<file path="config.mk">
export PLATFORM = asap7
export DESIGN_NAME = mips_sc_core
export DESIGN_NICKNAME = d
export VERILOG_FILES = /design/src/rtl/mips_sc_core.sv
export SDC_FILE = /design/constraint.sdc
export NUM_CORES = 1
export LEC_CHECK = 0
export ABC_AREA = 1
export BUFFER_PORTS_ARGS = -buffer_cell BUFx3_ASAP7_75t_R
export CORE_AREA = 0.5 0.5 19.5 19.7
export CORNER = TC
export CTS_BUF_LIST = BUFx16f_ASAP7_75t_R
export DETAILED_ROUTE_END_ITERATION = 8
export DIE_AREA = 0 0 20 20.2
export HOLD_SLACK_MARGIN = 12.0
export PLACE_DENSITY_LB_ADDON = 0.08
export SLEW_MARGIN = 20
export SYNTH_ARGS = -nofsm -noshare
export SYNTH_HDL_FRONTEND = slang
export SYNTH_SLANG_ARGS = --single-unit
</file>
<file path="constraint.sdc">
# times in ps, capacitances in fF
create_clock -name clk -period 1040 [get_ports clk]
set_input_delay 104 -clock clk [delete_from_list [all_inputs] [get_ports clk]]
set_output_delay 104 -clock clk [all_outputs]
set_load 5 [all_outputs]
</file>
<file path="src/rtl/mips_sc_core.sv">
// mips_sc_core: single-cycle MIPS32 core (PC, decoder, immediate extender, ALU, write-back select).
module mips_sc_core #(
    parameter logic [31:0] RESET_PC = 32'h0000_0000
) (
    input  logic        clk,
    input  logic        rst_n,
    input  logic [31:0] instr,
    input  logic [31:0] rd1,
    input  logic [31:0] rd2,
    input  logic [31:0] mem_rd,
    output logic [31:0] pc,
    output logic [4:0]  ra1,
    output logic [4:0]  ra2,
    output logic [4:0]  wa,
    output logic        reg_write,
    output logic [31:0] wd,
    output logic        mem_write,
    output logic [31:0] mem_addr,
    output logic [31:0] mem_wd,
    output logic        zero
);
    logic [31:0] pc_q, pc_d, pc_plus4, imm_ext, alu_b, alu_y;
    logic [5:0]  opcode, funct;
    logic [3:0]  alu_op;
    logic        reg_dst, rw, ex_top, alu_src, mw, mem2reg, br_eq, br_ne, jump, taken;

    assign opcode = instr[31:26];
    assign funct  = instr[5:0];

    always_comb begin
        reg_dst = 1'b0;
        rw      = 1'b0;
        ex_top  = 1'b1;
        alu_src = 1'b0;
        alu_op  = 4'b0010;
        mw      = 1'b0;
        mem2reg = 1'b1;
        br_eq   = 1'b0;
        br_ne   = 1'b0;
        jump    = 1'b0;
        case (opcode)
            6'b000000: begin
                reg_dst = 1'b1;
                rw      = 1'b1;
                case (funct)
                    6'b100000: alu_op = 4'b0010;
                    6'b100010: alu_op = 4'b0110;
                    6'b100100: alu_op = 4'b0000;
                    6'b100101: alu_op = 4'b0001;
                    6'b100111: alu_op = 4'b1100;
                    6'b101010: alu_op = 4'b0111;
                    default:   rw     = 1'b0;
                endcase
            end
            6'b001000: begin rw = 1'b1; alu_src = 1'b1; end
            6'b001010: begin rw = 1'b1; alu_src = 1'b1; alu_op = 4'b0111; end
            6'b001100: begin rw = 1'b1; alu_src = 1'b1; alu_op = 4'b0000; ex_top = 1'b0; end
            6'b001101: begin rw = 1'b1; alu_src = 1'b1; alu_op = 4'b0001; ex_top = 1'b0; end
            6'b100011: begin rw = 1'b1; alu_src = 1'b1; mem2reg = 1'b0; end
            6'b101011: begin mw = 1'b1; alu_src = 1'b1; end
            6'b000100: begin br_eq = 1'b1; alu_op = 4'b0110; end
            6'b000101: begin br_ne = 1'b1; alu_op = 4'b0110; end
            6'b000010: jump = 1'b1;
            default:   ;
        endcase
    end

    assign imm_ext = ex_top ? {{16{instr[15]}}, instr[15:0]} : {16'h0000, instr[15:0]};
    assign alu_b   = alu_src ? imm_ext : rd2;

    always_comb begin
        case (alu_op)
            4'b0000: alu_y = rd1 & alu_b;
            4'b0001: alu_y = rd1 | alu_b;
            4'b0010: alu_y = rd1 + alu_b;
            4'b0110: alu_y = rd1 - alu_b;
            4'b0111: alu_y = {31'b0, $signed(rd1) < $signed(alu_b)};
            4'b1100: alu_y = ~(rd1 | alu_b);
            default: alu_y = 32'h0;
        endcase
    end

    assign zero     = (alu_y == 32'h0);
    assign taken    = (br_eq & zero) | (br_ne & ~zero);
    assign pc_plus4 = pc_q + 32'd4;
    assign pc_d     = jump  ? {pc_plus4[31:28], instr[25:0], 2'b00} :
                      taken ? pc_plus4 + (imm_ext << 2) : pc_plus4;

    always_ff @(posedge clk or negedge rst_n) begin
        if (!rst_n) pc_q <= RESET_PC;
        else        pc_q <= pc_d;
    end

    // Write enables are gated so a reset landing mid-cycle kills the in-flight instruction.
    assign pc        = pc_q;
    assign ra1       = instr[25:21];
    assign ra2       = instr[20:16];
    assign wa        = reg_dst ? instr[15:11] : instr[20:16];
    assign reg_write = rw & rst_n;
    assign mem_write = mw & rst_n;
    assign wd        = mem2reg ? alu_y : mem_rd;
    assign mem_addr  = alu_y;
    assign mem_wd    = rd2;
endmodule

</file>
==> results of run 1 <==
## synthesized netlist by cell type, types with 5 or more instances
cell / n
OR3x1: 16
OA22x2: 6
OA21x2: 34
NOR2x1: 346
NOR3x1: 39
AO21x1: 107
INVx1: 361
AND3x1: 61
AND2x2: 60
AO32x1: 11
NAND2x2: 38
OAI21x1: 299
NAND2x1: 382
BUFx6f: 13
BUFx2: 87
XOR2x2: 66
XNOR2x2: 7
BUFx4f: 5
NAND3x1: 45
NOR2x2: 25
DFFASRHQNx1: 30
MAJx2: 25
BUFx3: 11
OR2x2: 9
INVx2: 8
AOI21x1: 213
## power breakdown
group	switching, uW	leakage, uW	internal (uW)
combinational	371	0.187	238
clock	15.8	0.00269	33.7
sequential	11.6	0.00529	53.1
total	399	0.194	325
## kinds of logic after synthesis
logic type | Yosys count | synth area share [%]
buffers and inverters | 492 | 11.8
adders and majority gates | 29 | 1.77
AOI/OAI and AO/OA | 684 | 33.3
and+or+nand+nor | 1026 | 43.1
other | 2 | 0.0378
xor gates and xnor gates | 74 | 5.13
DFF | 30 | 4.91
## final cells by class
cell class / count / area share, %
Multi-Input combinational cell: 1813 / 75.8
Clock inverter: 3 / 0.0630
Tie cell: 32 / 0.550
Timing Repair Buffer: 301 / 10.5
Tap cell: 140 / 1.60
Sequential cell: 30 / 4.47
Inverter: 369 / 6.39
Clock buffer: 5 / 0.630
## worst max-delay path by stage
stage / from / end / slack (ps) / cells past startpoint
2_1_floorplan: instr[30] / zero / 269 / 24
3_3_place_gp: instr[28] / pc[3]$_DFF_PN0_ / 114 / 28
3_5_place_dp: instr[28] / pc[5]$_DFF_PN0_ / 106 / 28
4_1_cts: instr[28] / zero / 140 / 25
5_1_grt: instr[28] / zero / 99 / 25
6_report: instr[28] / zero / 110 / 25
## metal layers
layer	part of all wire (%)	vias to the layer above	global-route usage, %
M7	0	-	0
M6	0.078	2	0
M5	3.7	12	4.03
M4	16	258	5.77
M3	49	1667	39.3
M2	31	10800	42.1
M1	-	7832	-
## worst register-to-register path, delay by kind of cell (launching register included)
kind | cells | stage delay, ps
AO/OA/AOI/OAI | 4 | 73
XOR/XNOR | 1 | 37
buffers and inverters | 1 | 21
flip-flops | 1 | 82
AND/OR/NAND/NOR | 20 | 498
## stage by stage
step,instance area (sq um),std cells,util [%],setup WS [ps],total power (uW)
6_report,254,2693,71.0,110,724
3_3_place_gp,253,2685,70.5,114,664
5_1_grt,254,2693,71.0,99.3,748
3_5_place_dp,253,2685,70.5,106,671
2_1_floorplan,233,2367,-,269,562
4_1_cts,254,2693,71.0,140,721
==> reports/qor.yml, run 1 <==
grt_pass1_wl_mm: 9.68
status: "complete, no violations"
cts-resized-gates: 0
numClockSinks: 30
path_max_fanout: 36
die_h_um: 20.2
start_util_pct: 64.7
post-route-min-period_ps: 930
yosysWarnings: 1
io_pins: 276
ys_ff_latch: 30
nets: 2686
fill_cells: 2169
ir_drop_uv: 1260
fin_skew_ps: 2.16
clock_path_buffers: 2
die_w_um: 20
num_vias: 20600
hold_slack_ps: 71.9
crit_family: "simple AND/OR/NAND/NOR gates"
path_clk_slew_ps: 9
multi_input_area_sq_um: 193
root_buffer: "BUFx16f"
dp_hpwl_mm: 5.60
drt-pass1-iter-count: 4
arrival_ps: 826
path_buf_inv: 4
place.gp.congestion: 0.673
cts_setup_buffers: 0
synthFlopType: "DFFASRHQNx1"
syn2layout_area_growth_pct: 9.81
portBuffers: 273
r2r_cells: 26
drc: 0
layout_commonest_cell: "NAND2x1"
regToRegSetupSlack_ps: 313
cap_violations: 0
drtAntennaViolNets: 0
routed_wl_mm: 6.42
synth_top_cell_by_area: "OAI21x1"
startpoint_type: "input port"
htreeDepth: 2
synth_top_area_share_pct: 15.0
relSlewSlack_pct: 22.9
critical-path-slowest-cell: "NOR3x1"
grt_max_degree: 37
num_antenna_cells: 0
cp_data_required_time_ps: 936
slew_violations: 0
r2r-start: "pc[2]$_DFF_PN0_"
powerDensity_nw_per_um2: 2840
final_cell_mix: "382 x NAND2x1, 362 x INVx1, 346 x NOR2x1"
ys_seq_area_share_pct: 4.91
ctsHoldBuffers: 0
finalHoldViolCount: 0
rsz0062_at_grt: "no"
min_period_over_period_pct: 89.4
cp-end-kind: "primary output"
p_leak_uw: 0.194
via_per_inst: 7.65
largest_reg_flops: 30
netlist_area_sq_um: 232
cts_made_buffers: 5
setup_viol: 0
wl_m4_mm: 1.05
dr_wl_m3_mm: 3.13
cts_tree: "done"
drive_gt1_share_pct: 23.0
rows: 70
die_area_sq_um: 404
wl_per_cell_um: 2.38
tns_ps: 0
first_iter_violations: 270
synthCells: 2337
timing.fmax_mhz: 1080
path_common_cell: "NAND2x1"
r2r_end: "pc[31]$_DFF_PN0_"
syn_avg_cell_area_sq_um: 0.0992
fp.coreArea_sq_um: 358
synth_cell_type_count: 43
grt_pass1_vias: 18500
track_usage_pct: 18.9
async_flop_share_pct: 100
worst_slew_pin_slew_ps: 247
critPathMaxStageDelay_ps: 53
routedLengthm2_mm: 2.00
grt_overflow_total: 0
ys_top_cells_by_area: "OAI21x1 15%, NAND2x1 14%, NOR2x1 13%, AOI21x1 11%, INVx1 6.8%"
clock_latency_ps: 40
critPathKind: "in2out"
hold_path.class: "in2async"
ff_latch_area_sq_um: 11.4
Power figures use the tool's default switching activity.
==> run 2: changes to the inputs <==
Settings changed: CTS_BUF_LIST BUFx16f_ASAP7_75t_R to BUFx2_ASAP7_75t_R BUFx4_ASAP7_75t_R BUFx8_ASAP7_75t_R.
==> reports/qor.yml, run 2 (synthesized netlist as in run 1, its figures left out) <==
status: "complete, no violations"
rsz0062_at_grt: "no"
wl_per_cell_um: 2.37  # -0.44%
power_uw: 699  # -3.4%
clock_latency_ps: 56  # +15 ps
tns_ps: 0  # unchanged
syn2layout_area_growth_pct: 9.41
portBuffers: 273  # unchanged
cap_violations: 0  # unchanged
final_cell_mix: "382 x NAND2x1, 361 x INVx1, 346 x NOR2x1"
hold_path.class: "in2async"
cp_data_required_time_ps: 936  # about the same
via_per_inst: 7.64  # -0.16%
min_period_over_period_pct: 89.4  # about the same
powerDensity_nw_per_um2: 2760  # -3.1%
fill_cells: 2181  # +0.55%
hold_slack_ps: 55.0  # -16.9 ps
startpoint_type: "input port"
ir_drop_uv: 1070  # -15%
m4_usage_pct: 5.70  # -0.076 points
die_h_um: 20.2  # unchanged
setup_viol: 0  # unchanged
drive_gt1_share_pct: 23.0  # +0.039 points
slew_violations: 0  # unchanged
cts_setup_buffers: 0  # unchanged
root_buffer: "BUFx4"
fp.coreArea_sq_um: 358  # unchanged
arrival_ps: 826  # about the same
drt-pass1-iter-count: 4  # unchanged
grt_overflow_total: 0  # unchanged
first_iter_violations: 254  # -5.9%
place.gp.congestion: 0.673  # unchanged
timing.fmax_mhz: 1080  # about the same
io_pins: 276  # unchanged
fin_skew_ps: 3.46  # +1.30 ps
start_util_pct: 64.7  # unchanged
finalHoldViolCount: 0  # unchanged
post-route-min-period_ps: 930  # +0.0390 ps
htreeDepth: 2  # unchanged
m3_usage_pct: 39.2  # -0.13 points
num_vias: 20600  # -0.16%
cts_made_buffers: 5  # unchanged
dp_hpwl_mm: 5.60  # unchanged
cts_tree: "done"
track_usage_pct: 18.8  # -0.061 points
largest_reg_flops: 30  # unchanged
numClockSinks: 30  # unchanged
grt_max_degree: 37  # unchanged
relSlewSlack_pct: 21.6  # -1.3 points
critPathKind: "in2out"
cp-end-kind: "primary output"
p_leak_uw: 0.193  # -0.89%
ctsHoldBuffers: 0  # unchanged
grt_pass1_wl_mm: 9.65  # -0.31%
rows: 70  # unchanged
cts-resized-gates: 0  # unchanged
grt_pass1_vias: 18500  # -0.11%
busiest_layer: "M2"
worst_slew_pin_slew_ps: 251  # +4.11 ps
num_antenna_cells: 0  # unchanged
die_w_um: 20  # unchanged
die_area_sq_um: 404  # unchanged
path_clk_slew_ps: 21  # +12 ps
drtAntennaViolNets: 0  # unchanged
routed_wl_mm: 6.39  # -0.44%
grt_use_m2_pct: 42.1  # about the same
drc: 0  # unchanged
nets: 2686  # unchanged
layout_commonest_cell: "NAND2x1"
clock_path_buffers: 2  # unchanged
path_max_fanout: 36  # unchanged
## run 2: cell count changes in the layout (fill, tap and decap cells not counted)
cell / previous run / this run
BUFx16f: 5 / 0
BUFx4: 0 / 5
BUFx2: 0 / 1
BUFx8: 0 / 1
INVx1: 362 / 361
INVx2: 10 / 9
## run 2: layer usage
metal,routed length (um),vias to the layer above
M1,-,7832
M2,2000,10900
M3,3110,1630
M4,1050,238
M5,229,8
M6,4,2
M7,0,-
## run 2: worst paths after layout
kind | startpoint | endpoint | slack (ps) | cells past startpoint
hold reg to reg | pc[9]$_DFF_PN0_ | pc[9]$_DFF_PN0_ | 103 | 4
setup reg to reg | pc[2]$_DFF_PN0_ | pc[31]$_DFF_PN0_ | 313 | 24
max in group asynchronous | rst_n | pc[3]$_DFF_PN0_ | 952 | 1
setup / recovery | instr[28] | zero | 110 | 25
min in group clk | instr[21] | pc[23]$_DFF_PN0_ | 70 | 3
hold / removal | rst_n | pc[29]$_DFF_PN0_ | 55 | 1
## run 2: area by class of cell
type	count	area [sq um]	share of cell area [%]
multi-input cells	1813	193	76.1
clock buffers	7	0.758	0.299
inverters	369	16.3	6.41
flip-flops and latches	30	11.4	4.49
well taps	140	4.08	1.61
repair buffers	301	26.7	10.5
tie cells	32	1.40	0.552
clock inverters	1	0.0583	0.0230
## run 2: worst max-delay path: stages
cell	delay, ps
BUFx3	19
NOR2x2	52
NAND3x2	49
NAND2x2	30
BUFx6f	39
NOR3x1	54
NOR2x1	29
NAND2x1	32
NAND2x1	41
NAND2x1	38
NOR2x1	34
AND2x2	32
NAND2x1	14
NOR2x1	19
OAI21x1	20
NAND2x1	15
INVx1	13
NAND2x1	13
NAND2x2	19
NOR2x1	21
NAND2x2	16
NOR2x2	13
NAND2x2	16
NOR2x1	14
BUFx3	27
## run 2: where the power goes
| part | switching (uW) | total (uW) | internal (uW) | leakage (uW) |
|---|---|---|---|---|
| combinational | 371 | 609 | 238 | 0.187 |
| sequential | 11.5 | 64.1 | 52.6 | 0.00529 |
| clock | 12.5 | 25.5 | 13.0 | 0.000955 |
## run 2: stage by stage
stage | util (%) | cell area [sq um] | setup WS [ps] | cells
after floorplan | - | 233 | 269 | 2367
after global placement | 70.5 | 253 | 114 | 2685
after detailed placement | 70.5 | 253 | 106 | 2685
after CTS | 70.8 | 254 | 140 | 2693
after global routing | 70.8 | 254 | 99.3 | 2693
final | 70.8 | 254 | 110 | 2693
==> run 3: changes to the inputs <==
Clock period 1040 ps to 1080 ps, I/O delays scaled along.
==> reports/qor.yml, run 3 (synthesized netlist as in run 1, its figures left out) <==
syn2layout_area_growth_pct: 9.41  # about the same
drtAntennaViolNets: 0  # unchanged
clock_latency_ps: 56  # about the same
rows: 70  # unchanged
critPathMaxStageDelay_ps: 44  # -10 ps
track_usage_pct: 19.0  # +0.23 points
layout_commonest_cell: "NAND2x1"
num_antenna_cells: 0  # unchanged
hold_path.class: "in2async"
portBuffers: 273  # unchanged
startpoint_type: "input port"
setup_viol: 0  # unchanged
place.gp.congestion: 0.671  # -0.30%
cts_tree: "done"
via_per_inst: 7.67  # +0.39%
numClockSinks: 30  # unchanged
drive_gt1_share_pct: 23.1  # +0.060 points
finalHoldViolCount: 0  # unchanged
tns_ps: 0  # unchanged
path_clk_slew_ps: 21  # about the same
status: "complete, no violations"
drc: 0  # unchanged
nets: 2689  # +0.11%
p_leak_uw: 0.193  # about the same
io_pins: 276  # unchanged
relSlewSlack_pct: 46.1  # +24 points
ir_drop_uv: 1070  # -0.33%
place_ws_ps: 144  # +37.6 ps
setup_slack_ps: 159  # +48.7 ps
fin_skew_ps: 3.41  # -0.0539 ps
rsz0062_at_grt: "no"
crit_family: "simple AND/OR/NAND/NOR gates"
grt_overflow_total: 0  # unchanged
power_uw: 671  # -4.0%
cap_violations: 0  # unchanged
path_max_fanout: 35  # -2.8%
powerDensity_nw_per_um2: 2650  # -4.0%
num_vias: 20700  # +0.47%
post-route-min-period_ps: 921
first_iter_violations: 278  # +9.4%
path_buf_inv: 6  # +2
start_util_pct: 64.7  # unchanged
cts-resized-gates: 0  # unchanged
min_period_over_period_pct: 85.3
die_w_um: 20  # unchanged
path_cells: "BUFx3 > NOR2x2 > BUFx3 > NAND3x2 > NAND2x2 > BUFx6f > NOR3x1 > NOR2x1 > INVx1 > FAx1 > AOI21x1 > OAI21x1 > OAI21x1 > AOI21x1 > AOI21x1 > OA21x2 > NOR2x1 > INVx1 > NOR3x1 > NAND2x1 > NOR2x1 > NAND2x1 > NOR2x1 > BUFx3"
final_cell_mix: "382 x NAND2x1, 361 x INVx1, 346 x NOR2x1"
routed_wl_mm: 6.44  # +0.74%
arrival_ps: 814  # -13 ps
wl_per_cell_um: 2.39  # +0.66%
slew_violations: 0  # unchanged
grt_pass1_vias: 18900  # +2.2%
fp.coreArea_sq_um: 358  # unchanged
root_buffer: "BUFx4"
critPathKind: "in2out"
cp-end-kind: "primary output"
hold_slack_ps: 56.9  # +1.95 ps
grt_pass1_wl_mm: 9.76  # +1.2%
clock_path_buffers: 2  # unchanged
drt-pass1-iter-count: 4  # unchanged
die_h_um: 20.2  # unchanged
timing.fmax_mhz: 1090
worst_slew_pin_slew_ps: 173  # -78.3 ps
dp_hpwl_mm: 5.59  # -0.14%
die_area_sq_um: 404  # unchanged
cp_data_required_time_ps: 972  # +36 ps
fill_cells: 2175  # -0.28%
path_common_cell: "NOR2x1"
cts_setup_buffers: 0  # unchanged
cts_made_buffers: 5  # unchanged
largest_reg_flops: 30  # unchanged
grt_max_degree: 36  # -2.7%
htreeDepth: 2  # unchanged
critical-path-slowest-cell: "FAx1"
ctsHoldBuffers: 0  # unchanged
[run 3: through the flow]
stage / util [%] / instance area (sq um) / instances
after detailed placement: 70.5 / 253 / 2686
after global placement: 70.5 / 253 / 2686
final: 70.8 / 254 / 2695
after global routing: 70.8 / 254 / 2695
after floorplan: - / 233 / 2367
after CTS: 70.7 / 253 / 2693
[run 3: power breakdown]
group	internal [uW]	switching [uW]	total (uW)	leakage, uW
Sequential	50.7	11.2	61.8	0.00529
Combinational	229	358	588	0.187
Clock	8.85	12.4	21.3	0.000699
Total	289	382	671	0.193
[run 3: per-layer routing]
layer	up-vias	track usage, %	routed length [um]	share of wire [%]
M1	7837	-	-	-
M2	10900	43.2	2040	32
M3	1643	39.8	3150	49
M4	251	4.94	1020	16
M5	6	3.95	224	3.5
M6	0	0	4	0.062
M7	-	0	0	0
[run 3: worst paths after layout]
| kind | endpoint | depth (start not counted) | start | slack (ps) |
|---|---|---|---|---|
| max in group asynchronous | pc[3]$_DFF_PN0_ | 1 | rst_n | 988 |
| worst max register to register | pc[31]$_DFF_PN0_ | 26 | pc[2]$_DFF_PN0_ | 349 |
| worst min-delay path | pc[29]$_DFF_PN0_ | 1 | rst_n | 57 |
| worst min register to register | pc[3]$_DFF_PN0_ | 3 | pc[3]$_DFF_PN0_ | 105 |
| min in group clk | pc[26]$_DFF_PN0_ | 3 | instr[24] | 72 |
| worst max-delay path | zero | 24 | instr[28] | 159 |
[run 3: final cells by class]
class	instances	area (sq um)	area share (%)
repair buffers	304	26.9	10.6
clock inverters	2	0.117	0.0460
tie cells	32	1.40	0.552
well taps	140	4.08	1.61
inverters	369	16.3	6.41
multi-input cells	1813	193	76.1
clock buffers	5	0.510	0.201
flip-flops and latches	30	11.4	4.49
